**config.mk**
```make
export PLATFORM = ihp-sg13g2
export DESIGN_NAME = vga_sync_gen
export DESIGN_NICKNAME = d
export VERILOG_FILES = /design/src/rtl/vga_sync_gen.sv
export SDC_FILE = /design/constraint.sdc
export NUM_CORES = 1
export LEC_CHECK = 0
export ABC_AREA = 0
export BUFFER_PORTS_ARGS = -buffer_cell sg13g2_buf_2
export CORE_MARGIN = 30
export CORE_UTILIZATION = 44
export CTS_BUF_LIST = sg13g2_buf_16
export CTS_CLUSTER_DIAMETER = 200
export DETAILED_ROUTE_END_ITERATION = 10
export GPL_TIMING_DRIVEN = 0
export PLACE_DENSITY_LB_ADDON = 0.15
export SETUP_SLACK_MARGIN = 0.3
export SYNTH_ARGS = -nofsm -noshare
export SYNTH_HDL_FRONTEND = slang
export SYNTH_SLANG_ARGS = --single-unit
```
**constraint.sdc**
```tcl
create_clock -name clk -period 1.3 [get_ports clk]
set_clock_uncertainty 0.15 [all_clocks]
set_input_delay 0.065 -clock clk [delete_from_list [all_inputs] [get_ports clk]]
set_output_delay 0.065 -clock clk [all_outputs]
set_load 0.01 [all_outputs]
```
**src/rtl/vga_sync_gen.sv**
```systemverilog
// VGA timing generator: 10-bit pixel/line counters with registered sync, blanking and position decodes.
// Optional feature: define VGA_FRAME_CNT_EN to add the 8-bit frame_cnt output and its register.
module vga_sync_gen #(
  parameter int H_ACTIVE = 640,
  parameter int H_FP     = 16,
  parameter int H_SYNC   = 96,
  parameter int H_BP     = 48,
  parameter int V_ACTIVE = 480,
  parameter int V_FP     = 10,
  parameter int V_SYNC   = 2,
  parameter int V_BP     = 33
) (
  input  logic       clk,
  input  logic       rst,
  input  logic       pix_en,
  output logic       hsync_n,
  output logic       vsync_n,
  output logic       video_on,
  output logic [9:0] x,
  output logic [9:0] y,
  output logic       line_end,
  output logic       frame_start
`ifdef VGA_FRAME_CNT_EN
  ,
  output logic [7:0] frame_cnt
`endif
);

  localparam int H_TOTAL = H_ACTIVE + H_FP + H_SYNC + H_BP;
  localparam int V_TOTAL = V_ACTIVE + V_FP + V_SYNC + V_BP;

  localparam logic [9:0] H_LAST       = 10'(H_TOTAL - 1);
  localparam logic [9:0] V_LAST       = 10'(V_TOTAL - 1);
  localparam logic [9:0] H_VISIBLE    = 10'(H_ACTIVE);
  localparam logic [9:0] V_VISIBLE    = 10'(V_ACTIVE);
  localparam logic [9:0] H_SYNC_FIRST = 10'(H_ACTIVE + H_FP);
  localparam logic [9:0] H_SYNC_LAST  = 10'(H_ACTIVE + H_FP + H_SYNC - 1);
  localparam logic [9:0] V_SYNC_FIRST = 10'(V_ACTIVE + V_FP);
  localparam logic [9:0] V_SYNC_LAST  = 10'(V_ACTIVE + V_FP + V_SYNC - 1);

  logic [9:0] h_cnt;
  logic [9:0] v_cnt;
  logic [9:0] h_cnt_nxt;
  logic [9:0] v_cnt_nxt;
  logic       h_wrap;
  logic       v_wrap;
  logic       hs_active;
  logic       vs_active;
  logic       visible;

  assign h_wrap = (h_cnt == H_LAST);
  assign v_wrap = (v_cnt == V_LAST);

  always_comb begin
    // NOTE: defaults first so every path assigns both outputs and no latch is inferred.
    h_cnt_nxt = h_cnt;
    v_cnt_nxt = v_cnt;
    if (pix_en) begin
      if (h_wrap) begin
        h_cnt_nxt = '0;
        v_cnt_nxt = v_wrap ? '0 : v_cnt + 10'd1;
      end else begin
        h_cnt_nxt = h_cnt + 10'd1;
      end
    end
  end

  always_ff @(posedge clk) begin
    // NOTE: non-blocking assignments so every register samples pre-edge values.
    if (rst) begin
      h_cnt <= '0;
      v_cnt <= '0;
    end else begin
      h_cnt <= h_cnt_nxt;
      v_cnt <= v_cnt_nxt;
    end
  end

  assign hs_active = (h_cnt >= H_SYNC_FIRST) && (h_cnt <= H_SYNC_LAST);
  assign vs_active = (v_cnt >= V_SYNC_FIRST) && (v_cnt <= V_SYNC_LAST);
  assign visible   = (h_cnt < H_VISIBLE) && (v_cnt < V_VISIBLE);

  // Outputs decode the counters as they stand at this edge, so they trail the counters by one clk.
  always_ff @(posedge clk) begin
    if (rst) begin
      hsync_n     <= 1'b1;
      vsync_n     <= 1'b1;
      video_on    <= 1'b0;
      x           <= '0;
      y           <= '0;
      line_end    <= 1'b0;
      frame_start <= 1'b0;
    end else begin
      hsync_n     <= ~hs_active;
      vsync_n     <= ~vs_active;
      video_on    <= visible;
      x           <= h_cnt;
      y           <= v_cnt;
      line_end    <= pix_en & h_wrap;
      frame_start <= pix_en & h_wrap & v_wrap;
    end
  end

`ifdef VGA_FRAME_CNT_EN
  always_ff @(posedge clk) begin
    if (rst) begin
      frame_cnt <= '0;
    end else if (pix_en && h_wrap && v_wrap) begin
      frame_cnt <= frame_cnt + 8'd1;
    end
  end
`endif

endmodule

```
==> results of run 1 <==
==> area by class of cell <==
type / count / area share (%)
inverters: 4 / 0.4444
multi-input cells: 112 / 24.19
flip-flops and latches: 45 / 45.33
repair buffers: 64 / 12.52
plain buffers: 7 / 1.852
clock inverters: 6 / 0.6667
tie cells: 45 / 6.667
clock buffers: 9 / 8.333
==> cells by family after synthesis <==
logic type      after synthesis  synth area share (%)
flops                        45                 64.35
other cells                   1                0.2119
xor+xnor                     14                 5.932
mux                           1                0.5297
buf+inv                      11                 2.860
compound gates               10                 2.754
simple gates                 87                 23.36
==> sequential cells by signal (all words and copies together), names as in the netlist <==
register	cells
video_on	1
frame_start	1
x	10
v_cnt	10
line_end	1
hsync_n	1
vsync_n	1
h_cnt	10
y	10
==> per-layer routing <==
| metal | vias up | global-route usage [%] | share of wire, % |
|---|---|---|---|
| Metal4 | 0 | 0 | 1.5 |
| Metal1 | 801 | - | - |
| Metal2 | 601 | 9.502 | 56 |
| Metal3 | 19 | 6.112 | 42 |
| Metal5 | - | 0 | 0 |
==> worst reg2reg max path: cells and delay by family, from the launching register on <==
kind,cells,stage delay [ps]
AND/OR/NAND/NOR,5,600
buffers and inverters,2,200
flip-flops,1,220
==> power groups by stage <==
stage	Combinational [uW]	Clock [uW]	Sequential (uW)
after CTS	64.7	1460	1890
final	67.4	1430	1890
after detailed placement	49.4	0	1900
after global placement	47.1	0	1900
after global routing	77.7	1520	1890
after floorplan	30.9	0	1900
==> cells in the mapped netlist, drive strengths merged (3+ instances only) <==
cell type	instances
xor2	7
nor2b	18
o21ai	5
nor3	5
dfrbpq	45
and3	3
nand3	6
buf	7
xnor2	7
nand4	7
nor4	5
inv	4
nand2	9
nor2	25
a21oi	4
==> path summary, 6_finish.rpt <==
| kind | startpoint | cells after the start | to | slack (ps) |
|---|---|---|---|---|
| worst max register to register | h_cnt[5] | 7 | v_cnt[2] | 10 |
| worst min register to register | v_cnt[2] | 1 | y[2] | 160 |
| worst min-delay path | rst | 4 | v_cnt[3] | 2 |
| worst max-delay path | h_cnt[5] | 7 | v_cnt[2] | 10 |
==> what timing repair did <==
| item | 4_1_cts | 5_1_grt |
|---|---|---|
| resized for setup | 8 | 15 |
| cloned | 0 | 0 |
| setup buffers | 15 | 13 |
| pin swaps | 11 | 9 |
| hold endpoints to repair | 5 | 0 |
| setup endpoints to repair | 17 | 19 |
| hold buffers | 5 | 0 |
==> placed cells by master, fill, tap and decap left out, drive strengths merged <==
cell type	netlist	routed
buf	7	75
tiehi	1	45
dfrbpq	45	45
nor2	25	25
nor2b	18	18
inv	4	10
nand2	9	9
xor2	7	7
nand4	7	7
xnor2	7	7
nand3	6	6
o21ai	5	5
dlygate4sd3	0	5
nor4	5	5
nor3	5	5
a21oi	4	4
and3	3	3
nand2b	2	2
nand3b	2	2
and4	2	2
or2	1	1
or4	1	1
a21o	1	1
mux2	1	1
and2	1	1
==> per-stage QoR <==
step	setup TNS, ps	instances	worst slack (ps)	hold WS, ps
CTS	0	279	32.78	2.168
floorplan	0	213	90.24	-24.00
finish	0	292	11.16	1.892
global placement	-61.16	240	-29.13	102.6
detailed placement	-37.58	244	-25.25	104.1
global route	-151.6	292	-49.35	36.64
==> qor.yml, run 1 <==
outcome: "complete, no violations"
track_usage_pct: 3.811
nets: 291
num_tap_cells: 0
area_growth_pct: 43.01
place_congestion: 0.4751
worstSetupStartpointType: "flop"
antenna_found_initial: 0
design_area_sq_um: 4899
cts_tree: "built"
n_antenna_cell: 0
viasPerCell: 4.866
dieArea_sq_um: 21970
clk-insertion-delay-late_ps: 160
hpwl_um: 4045
synth_top_area_share_pct: 64.35
ys_seq_area_share_pct: 64.35
io_buffers: 27
drv_fanout: 0
grt_pass1_wl_um: 9273
critPathKind: "reg2reg"
worst_slew_pin_slew_ps: 190.9
p_int_uw: 2928
relSlewSlack_pct: 92.38
grt_pass1_vias: 1471
numCtsBuffers: 9
cp_max_fo: 7
core-area_sq_um: 7637
drt.antenna.violating_nets: 0
drtIter0Drc: 65
hold_path.class: "in2reg"
ys_dominant_reg_cell: "dfrbpq_1"
synth.largest_area_cell: "dfrbpq_1"
drv_cap: 0
grt_max_degree: 9
p_sw_share_pct: 13.59
initial_utilization_pct: 44.86
rsz0062_at_grt: "yes"
finalHoldViolCount: 0
dr_wl_metal4_um: 89
clockPowerShare_pct: 42.3
clkTransAtPathRegs_ps: 20
fillerInstances: 386
p_comb_share_pct: 2.0
synth-seq-cells: 45
finalCritPeriodShare_pct: 99.14
max_stage_delay_ps: 220
setup-violations-final: 0
seqPwrFrac_pct: 55.7
wl_metal3_um: 2552
ys_top_cells_by_area: "dfrbpq_1, nor2_1, nor2b_1"
path_cells: "nor2_2, and4_1, buf_8, nand3b_1, buf_4, nor4_2, nand2b_1"
drive_gt1_share_pct: 24.32
critical_path_buf_inv_count: 2
wl_metal2_um: 3363
synthDistinctLibCells: 30
first_pass_iters: 4
cpMaxStageDelayCell: "dfrbpq_2"
cp_top_family: "simple AND/OR/NAND/NOR gates"
fin_util_pct: 64.15
max_freq_ghz: 0.7759
min_period_ps: 1289
rows: 23
cts_buffer_depth: 2
routed_wirelength_um: 6005
wl_per_cell_um: 20.57
die_h_um: 148.2
setup.worst_path.end_class: "flop"
remaining_drc_errors: 0
cts_root_buf: "buf_16"
avgSynthCellArea_sq_um: 20.27
synth_area_sq_um: 3426
p_leak_uw: 0.2022
power.net_switching_uw: 460.4
multiInputGateArea_sq_um: 1185
ios: 28
dpl_cell_area_sq_um: 4059
h-tree-depth: 3
vias: 1421
p_total_uw: 3389
dieWidth_um: 148.2
cts.sinks: 45
worstPathRequired_ps: 1190
grt-ovfl-total: 0
yosys_warnings: 1
cp.arrival_ps: 1180
powerDensity_nw_per_um2: 691.7
seqCellArea_sq_um: 2221
drv_slew: 0
vdd_ir_drop_max_mv: 5.963
syn_inst: 169
Power figures use the tool's default switching activity.
==> run 2: changes to the inputs <==
- PLACE_DENSITY: unset -> 0.66
- PLACE_DENSITY_LB_ADDON: 0.15 -> unset
- clock period: 1.3 -> 1.5 ns (I/O delays scaled with it)
==> qor.yml, run 2 (synthesis results as in run 1) <==
fin_util_pct: 61.87  # -2.3 points
cp.arrival_ps: 1150  # -30 ps
design_area_sq_um: 4725  # -3.6%
p_sw_share_pct: 13.81  # +0.22 points
holdPathStages: 3  # -1
rsz0062_at_grt: "yes"
p_int_uw: 2536  # -13%
dieWidth_um: 148.2  # unchanged
max_stage_delay_ps: 200  # -20 ps
remaining_drc_errors: 0  # unchanged
layout_common_cells: "tiehi, dfrbpq_1, buf_2, buf_1, nor2_1"
area_growth_pct: 37.92
cts_buffer_depth: 2  # unchanged
outcome: "complete, no violations"
gr-max-usage-layer: "Metal2"
initial_utilization_pct: 44.86  # unchanged
first_pass_iters: 4  # unchanged
cts_tree: "built"
seqPwrFrac_pct: 55.5  # -0.2 points
antenna_found_initial: 0  # unchanged
worstSetupStartpointType: "flop"
clockPowerShare_pct: 42.6  # +0.3 points
setup.worst_path.end_class: "flop"
vias: 1383  # -2.7%
n_antenna_cell: 0  # unchanged
crit_top_cell: "nand3b_1"
viasPerCell: 4.922  # +1.1%
seqCellArea_sq_um: 2214  # -0.33%
io_buffers: 27  # unchanged
drt.antenna.violating_nets: 0  # unchanged
finalHoldViolCount: 0  # unchanged
clk-insertion-delay-late_ps: 160  # about the same
rows: 23  # unchanged
relSlewSlack_pct: 92.63  # +0.25 points
drv_slew: 0  # unchanged
drtIter0Drc: 33  # -49%
rr_worst_depth: 7  # unchanged
p_leak_uw: 0.2111  # +4.4%
setup-violations-final: 0  # unchanged
drv_cap: 0  # unchanged
cp_max_fo: 7  # unchanged
p_comb_share_pct: 1.8  # -0.2 points
grt_use_metal4_pct: 0  # unchanged
final_common_cell: "tiehi"
power.net_switching_uw: 406.3  # -12%
worst_slew_pin_slew_ps: 184.7  # -6.266 ps
h-tree-depth: 3  # unchanged
p_total_uw: 2942  # -13%
die_h_um: 148.2  # unchanged
dpl_cell_area_sq_um: 4023  # -0.89%
fillerInstances: 386  # unchanged
grt-ovfl-total: 0  # unchanged
path_depth: 7  # unchanged
ios: 28  # unchanged
dieArea_sq_um: 21970  # unchanged
path_cells: "and4_2, and3_1, buf_8, nand3b_1, buf_4, nand3b_1, a21oi_1"
cp_top_family: "simple AND/OR/NAND/NOR gates"
nets: 279  # -4.1%
hpwl_um: 3958  # -2.2%
critical_path_buf_inv_count: 2  # unchanged
drv_fanout: 0  # unchanged
place_congestion: 0.4604  # -3.1%
track_usage_pct: 3.711  # -0.10 points
min_period_ps: 1261  # -28.28 ps
grt_max_degree: 9  # unchanged
max_freq_ghz: 0.7933  # +2.2%
finalCritPeriodShare_pct: 84.04  # -15 points
routed_wirelength_um: 5572  # -7.2%
num_tap_cells: 0  # unchanged
vdd_ir_drop_max_mv: 7.104  # +19%
cts.sinks: 45  # unchanged
wl_per_cell_um: 19.83  # -3.6%
numCtsBuffers: 9  # unchanged
multiInputGateArea_sq_um: 1170  # -1.2%
grt_util_metal2_pct: 9.502  # unchanged
grt_pass1_wl_um: 8798  # -5.1%
drive_gt1_share_pct: 21.00  # -3.3 points
clkTransAtPathRegs_ps: 20  # about the same
cts_root_buf: "buf_16"
hold_path.class: "in2reg"
core-area_sq_um: 7637  # unchanged
powerDensity_nw_per_um2: 622.7  # -10%
fin_setup_tns_ps: 0  # unchanged
critPathKind: "reg2reg"
use_metal3_pct: 5.758  # -0.35 points
hold_slack_ps: 14.24  # +12.35 ps
grt_pass1_vias: 1457  # -0.95%
cpMaxStageDelayCell: "and4_2"
worstPathRequired_ps: 1390  # +200 ps
run 2: cell count changes in the layout (fill, tap and decap cells not counted), sizes merged:
| cell | delta |
|---|---|
| dlygate4sd3 | -2 |
| inv | +1 |
| buf | -10 |
run 2: routing by layer:
| metal | part of all wire (%) | up-vias | wire length [um] |
|---|---|---|---|
| Metal1 | - | 778 | - |
| Metal2 | 56 | 589 | 3127 |
| Metal3 | 43 | 16 | 2389 |
| Metal4 | 0.99 | 0 | 55 |
| Metal5 | 0 | - | 0 |
run 2: worst register-to-register path, delay by kind of cell, from the launching register on:
| kind | cells | stage delay, ps |
|---|---|---|
| AND/OR/NAND/NOR | 4 | 540 |
| AO/OA/AOI/OAI | 1 | 70 |
| buffers and inverters | 2 | 190 |
| flip-flops | 1 | 180 |
run 2: timing repair:
action | CTS | global route
cloned | 0 | 0
setup endpoints to repair | 14 | 14
pin swaps | 8 | 7
hold buffers | 3 | 0
hold endpoints to repair | 5 | 0
setup buffers | 11 | 7
gates resized for setup | 7 | 6
run 2: power groups by stage:
stage / Clock (uW) / Sequential [uW] / Combinational (uW)
2_1_floorplan: 0 / 1650 / 26.7
3_3_place_gp: 0 / 1650 / 39.7
3_5_place_dp: 0 / 1650 / 42.4
4_1_cts: 1280 / 1630 / 52.0
5_1_grt: 1330 / 1630 / 61.7
6_report: 1250 / 1630 / 53.8
run 2: stage by stage:
step | setup slack (ps) | instances
detailed placement | 150.5 | 244
global route | 195.3 | 281
finish | 239.4 | 281
global placement | 147.1 | 240
floorplan | 289.6 | 213
CTS | 252.6 | 274
run 2: final cells by class:
cell class                 instances  share of cell area, %
clock inverter                     7                 0.8065
multi-input combinational        112                  24.77
inverter                           4                 0.4608
sequential                        45                  46.85
clock buffer                       9                  8.641
timing repair buffer              52                  9.831
buffer                             7                  1.728
tie                               45                  6.912
run 2: path summary, 6_finish.rpt:
check,start,end,slack [ps]
max,h_cnt[2],v_cnt[9],240
min,rst,line_end,10
max reg2reg,h_cnt[2],v_cnt[9],240
min reg2reg,h_cnt[6],x[6],160
==> run 3: changes to the inputs <==
- PLACE_DENSITY: 0.66 -> 0.68
- clock period: 1.5 -> 1 ns (I/O delays scaled with it)
==> qor.yml, run 3 (synthesis results as in run 1) <==
outcome: "complete, but fails checks"
violations: "negative hold slack, negative setup slack"
clockPowerShare_pct: 42.4  # -0.2 points
nets: 280  # +0.36%
setup.worst_path.end_class: "flop"
holdPathStages: 2  # -1
hold_path.class: "in2reg"
power.net_switching_uw: 603.6  # +49%
drtIter0Drc: 58  # +76%
hpwl_um: 4015  # +1.4%
cts_root_buf: "buf_16"
p_sw_share_pct: 13.66  # -0.14 points
p_comb_share_pct: 2.1  # +0.3 points
io_buffers: 27  # unchanged
critPathKind: "reg2reg"
drt.antenna.violating_nets: 0  # unchanged
numCtsBuffers: 9  # unchanged
worstPathRequired_ps: 890  # -500 ps
rsz0062_at_grt: "yes"
cp_max_fo: 6  # -1
cts.sinks: 45  # unchanged
num_tap_cells: 0  # unchanged
cp.arrival_ps: 1160  # about the same
rows: 23  # unchanged
grt_max_degree: 9  # unchanged
vias: 1425  # +3.0%
final_common_cell: "tiehi"
p_leak_uw: 0.2063  # -2.3%
vdd_ir_drop_max_mv: 4.422  # -38%
max_freq_ghz: 0.7835  # -1.2%
grt_pass1_vias: 1493  # +2.5%
relSlewSlack_pct: 93.51  # +0.87 points
hold_slack_ps: -90.53  # -104.8 ps
drive_gt1_share_pct: 31.56  # +11 points
wl_per_cell_um: 21.11  # +6.4%
p_int_uw: 3814  # +50%
finalHoldViolCount: 6  # +6
drv_slew: 0  # unchanged
layout_common_cells: "tiehi, buf_2, dfrbpq_1, nor2_1, nor2b_1"
viasPerCell: 5.053  # +2.7%
p_total_uw: 4417  # +50%
grt_pass1_wl_um: 9129  # +3.8%
ios: 28  # unchanged
initial_utilization_pct: 44.86  # unchanged
worstSetupStartpointType: "flop"
cts_tree: "built"
setup-violations-final: 18  # +18
core-area_sq_um: 7637  # unchanged
finalCritPeriodShare_pct: 127.6  # +44 points
drv_fanout: 0  # unchanged
min_period_ps: 1276  # +15.83 ps
rr_worst_depth: 7  # unchanged
dieArea_sq_um: 21970  # unchanged
clkTransAtPathRegs_ps: 20  # about the same
fin_ws_ps: -276.4  # -515.8 ps
place_congestion: 0.4619  # +0.33%
design_area_sq_um: 4859  # +2.8%
die_h_um: 148.2  # unchanged
powerDensity_nw_per_um2: 909.1  # +46%
dpl_cell_area_sq_um: 4075  # +1.3%
dieWidth_um: 148.2  # unchanged
area_growth_pct: 41.84
remaining_drc_errors: 0  # unchanged
cts_buffer_depth: 2  # unchanged
n_antenna_cell: 0  # unchanged
h-tree-depth: 3  # unchanged
fillerInstances: 383  # -0.78%
track_usage_pct: 3.748  # +0.036 points
worst_slew_pin_slew_ps: 162.8  # -21.88 ps
clk-insertion-delay-late_ps: 160  # about the same
seqPwrFrac_pct: 55.5  # about the same
routed_wirelength_um: 5952  # +6.8%
antenna_found_initial: 0  # unchanged
grt-ovfl-total: 0  # unchanged
first_pass_iters: 4  # unchanged
drv_cap: 0  # unchanged
[run 3: changes by cell type in the layout (fill, tap and decap cells not counted), sizes merged]
cell	delta
dlygate4sd3	-3
buf	+4
[run 3: area by class of cell]
class	count	area, sq um	share of cell area, %
Sequential cell	45	2226	45.82
Tie cell	45	326.6	6.721
Buffer	7	97.98	2.016
Inverter	4	25.40	0.5228
Multi-Input combinational cell	112	1199	24.68
Clock buffer	9	408.2	8.402
Clock inverter	7	38.10	0.7842
Timing Repair Buffer	53	537.1	11.05
[run 3: critical path: stages, from the launching register on]
cell and delay (ps):
dfrbpq_2 180, and4_2 190, and3_1 150, buf_8 90
nand3b_1 100, buf_2 120, nand3b_1 100, a21oi_1 70
[run 3: final timing paths]
check / startpoint / to / slack [ps]
worst min register to register: v_cnt[8] / y[8] / 150
worst max-delay path: h_cnt[2] / v_cnt[9] / -280
worst max register to register: h_cnt[2] / v_cnt[9] / -280
worst min-delay path: rst / y[2] / -90
[run 3: layer usage]
metal	GRT usage, %	wire length (um)	vias to the layer above
Metal1	-	-	782
Metal2	9.420	3302	624
Metal3	5.951	2558	19
Metal4	0	91	0
Metal5	0	0	-
[run 3: power by group through the flow]
stage / clock, uW / sequential, uW / combinational (uW)
floorplan: 0 / 2470 / 40.1
global placement: 0 / 2470 / 58.9
detailed placement: 0 / 2470 / 63.9
CTS: 1900 / 2450 / 85.8
global route: 1970 / 2450 / 103
finish: 1870 / 2450 / 91.9
[run 3: timing repair]
item / CTS / global route
endpoints found under the hold margin: 9 / 5
endpoints found under the setup margin: 37 / 32
pin swaps: 11 / 10
setup buffers: 16 / 6
gates resized for setup: 27 / 11
[run 3: stage by stage]
stage	utilization (%)	std cells	hold WS, ps	setup WS [ps]	TNS (ps)
6_report	63.63	282	-90.53	-276.4	-3725
5_1_grt	63.63	282	-93.09	-345.7	-4856
4_1_cts	62.58	276	-100.8	-231.2	-3174
3_3_place_gp	52.98	240	79.24	-339.5	-3726
2_1_floorplan	-	213	-39.00	-209.8	-2052
3_5_place_dp	53.36	244	68.82	-335.3	-4778
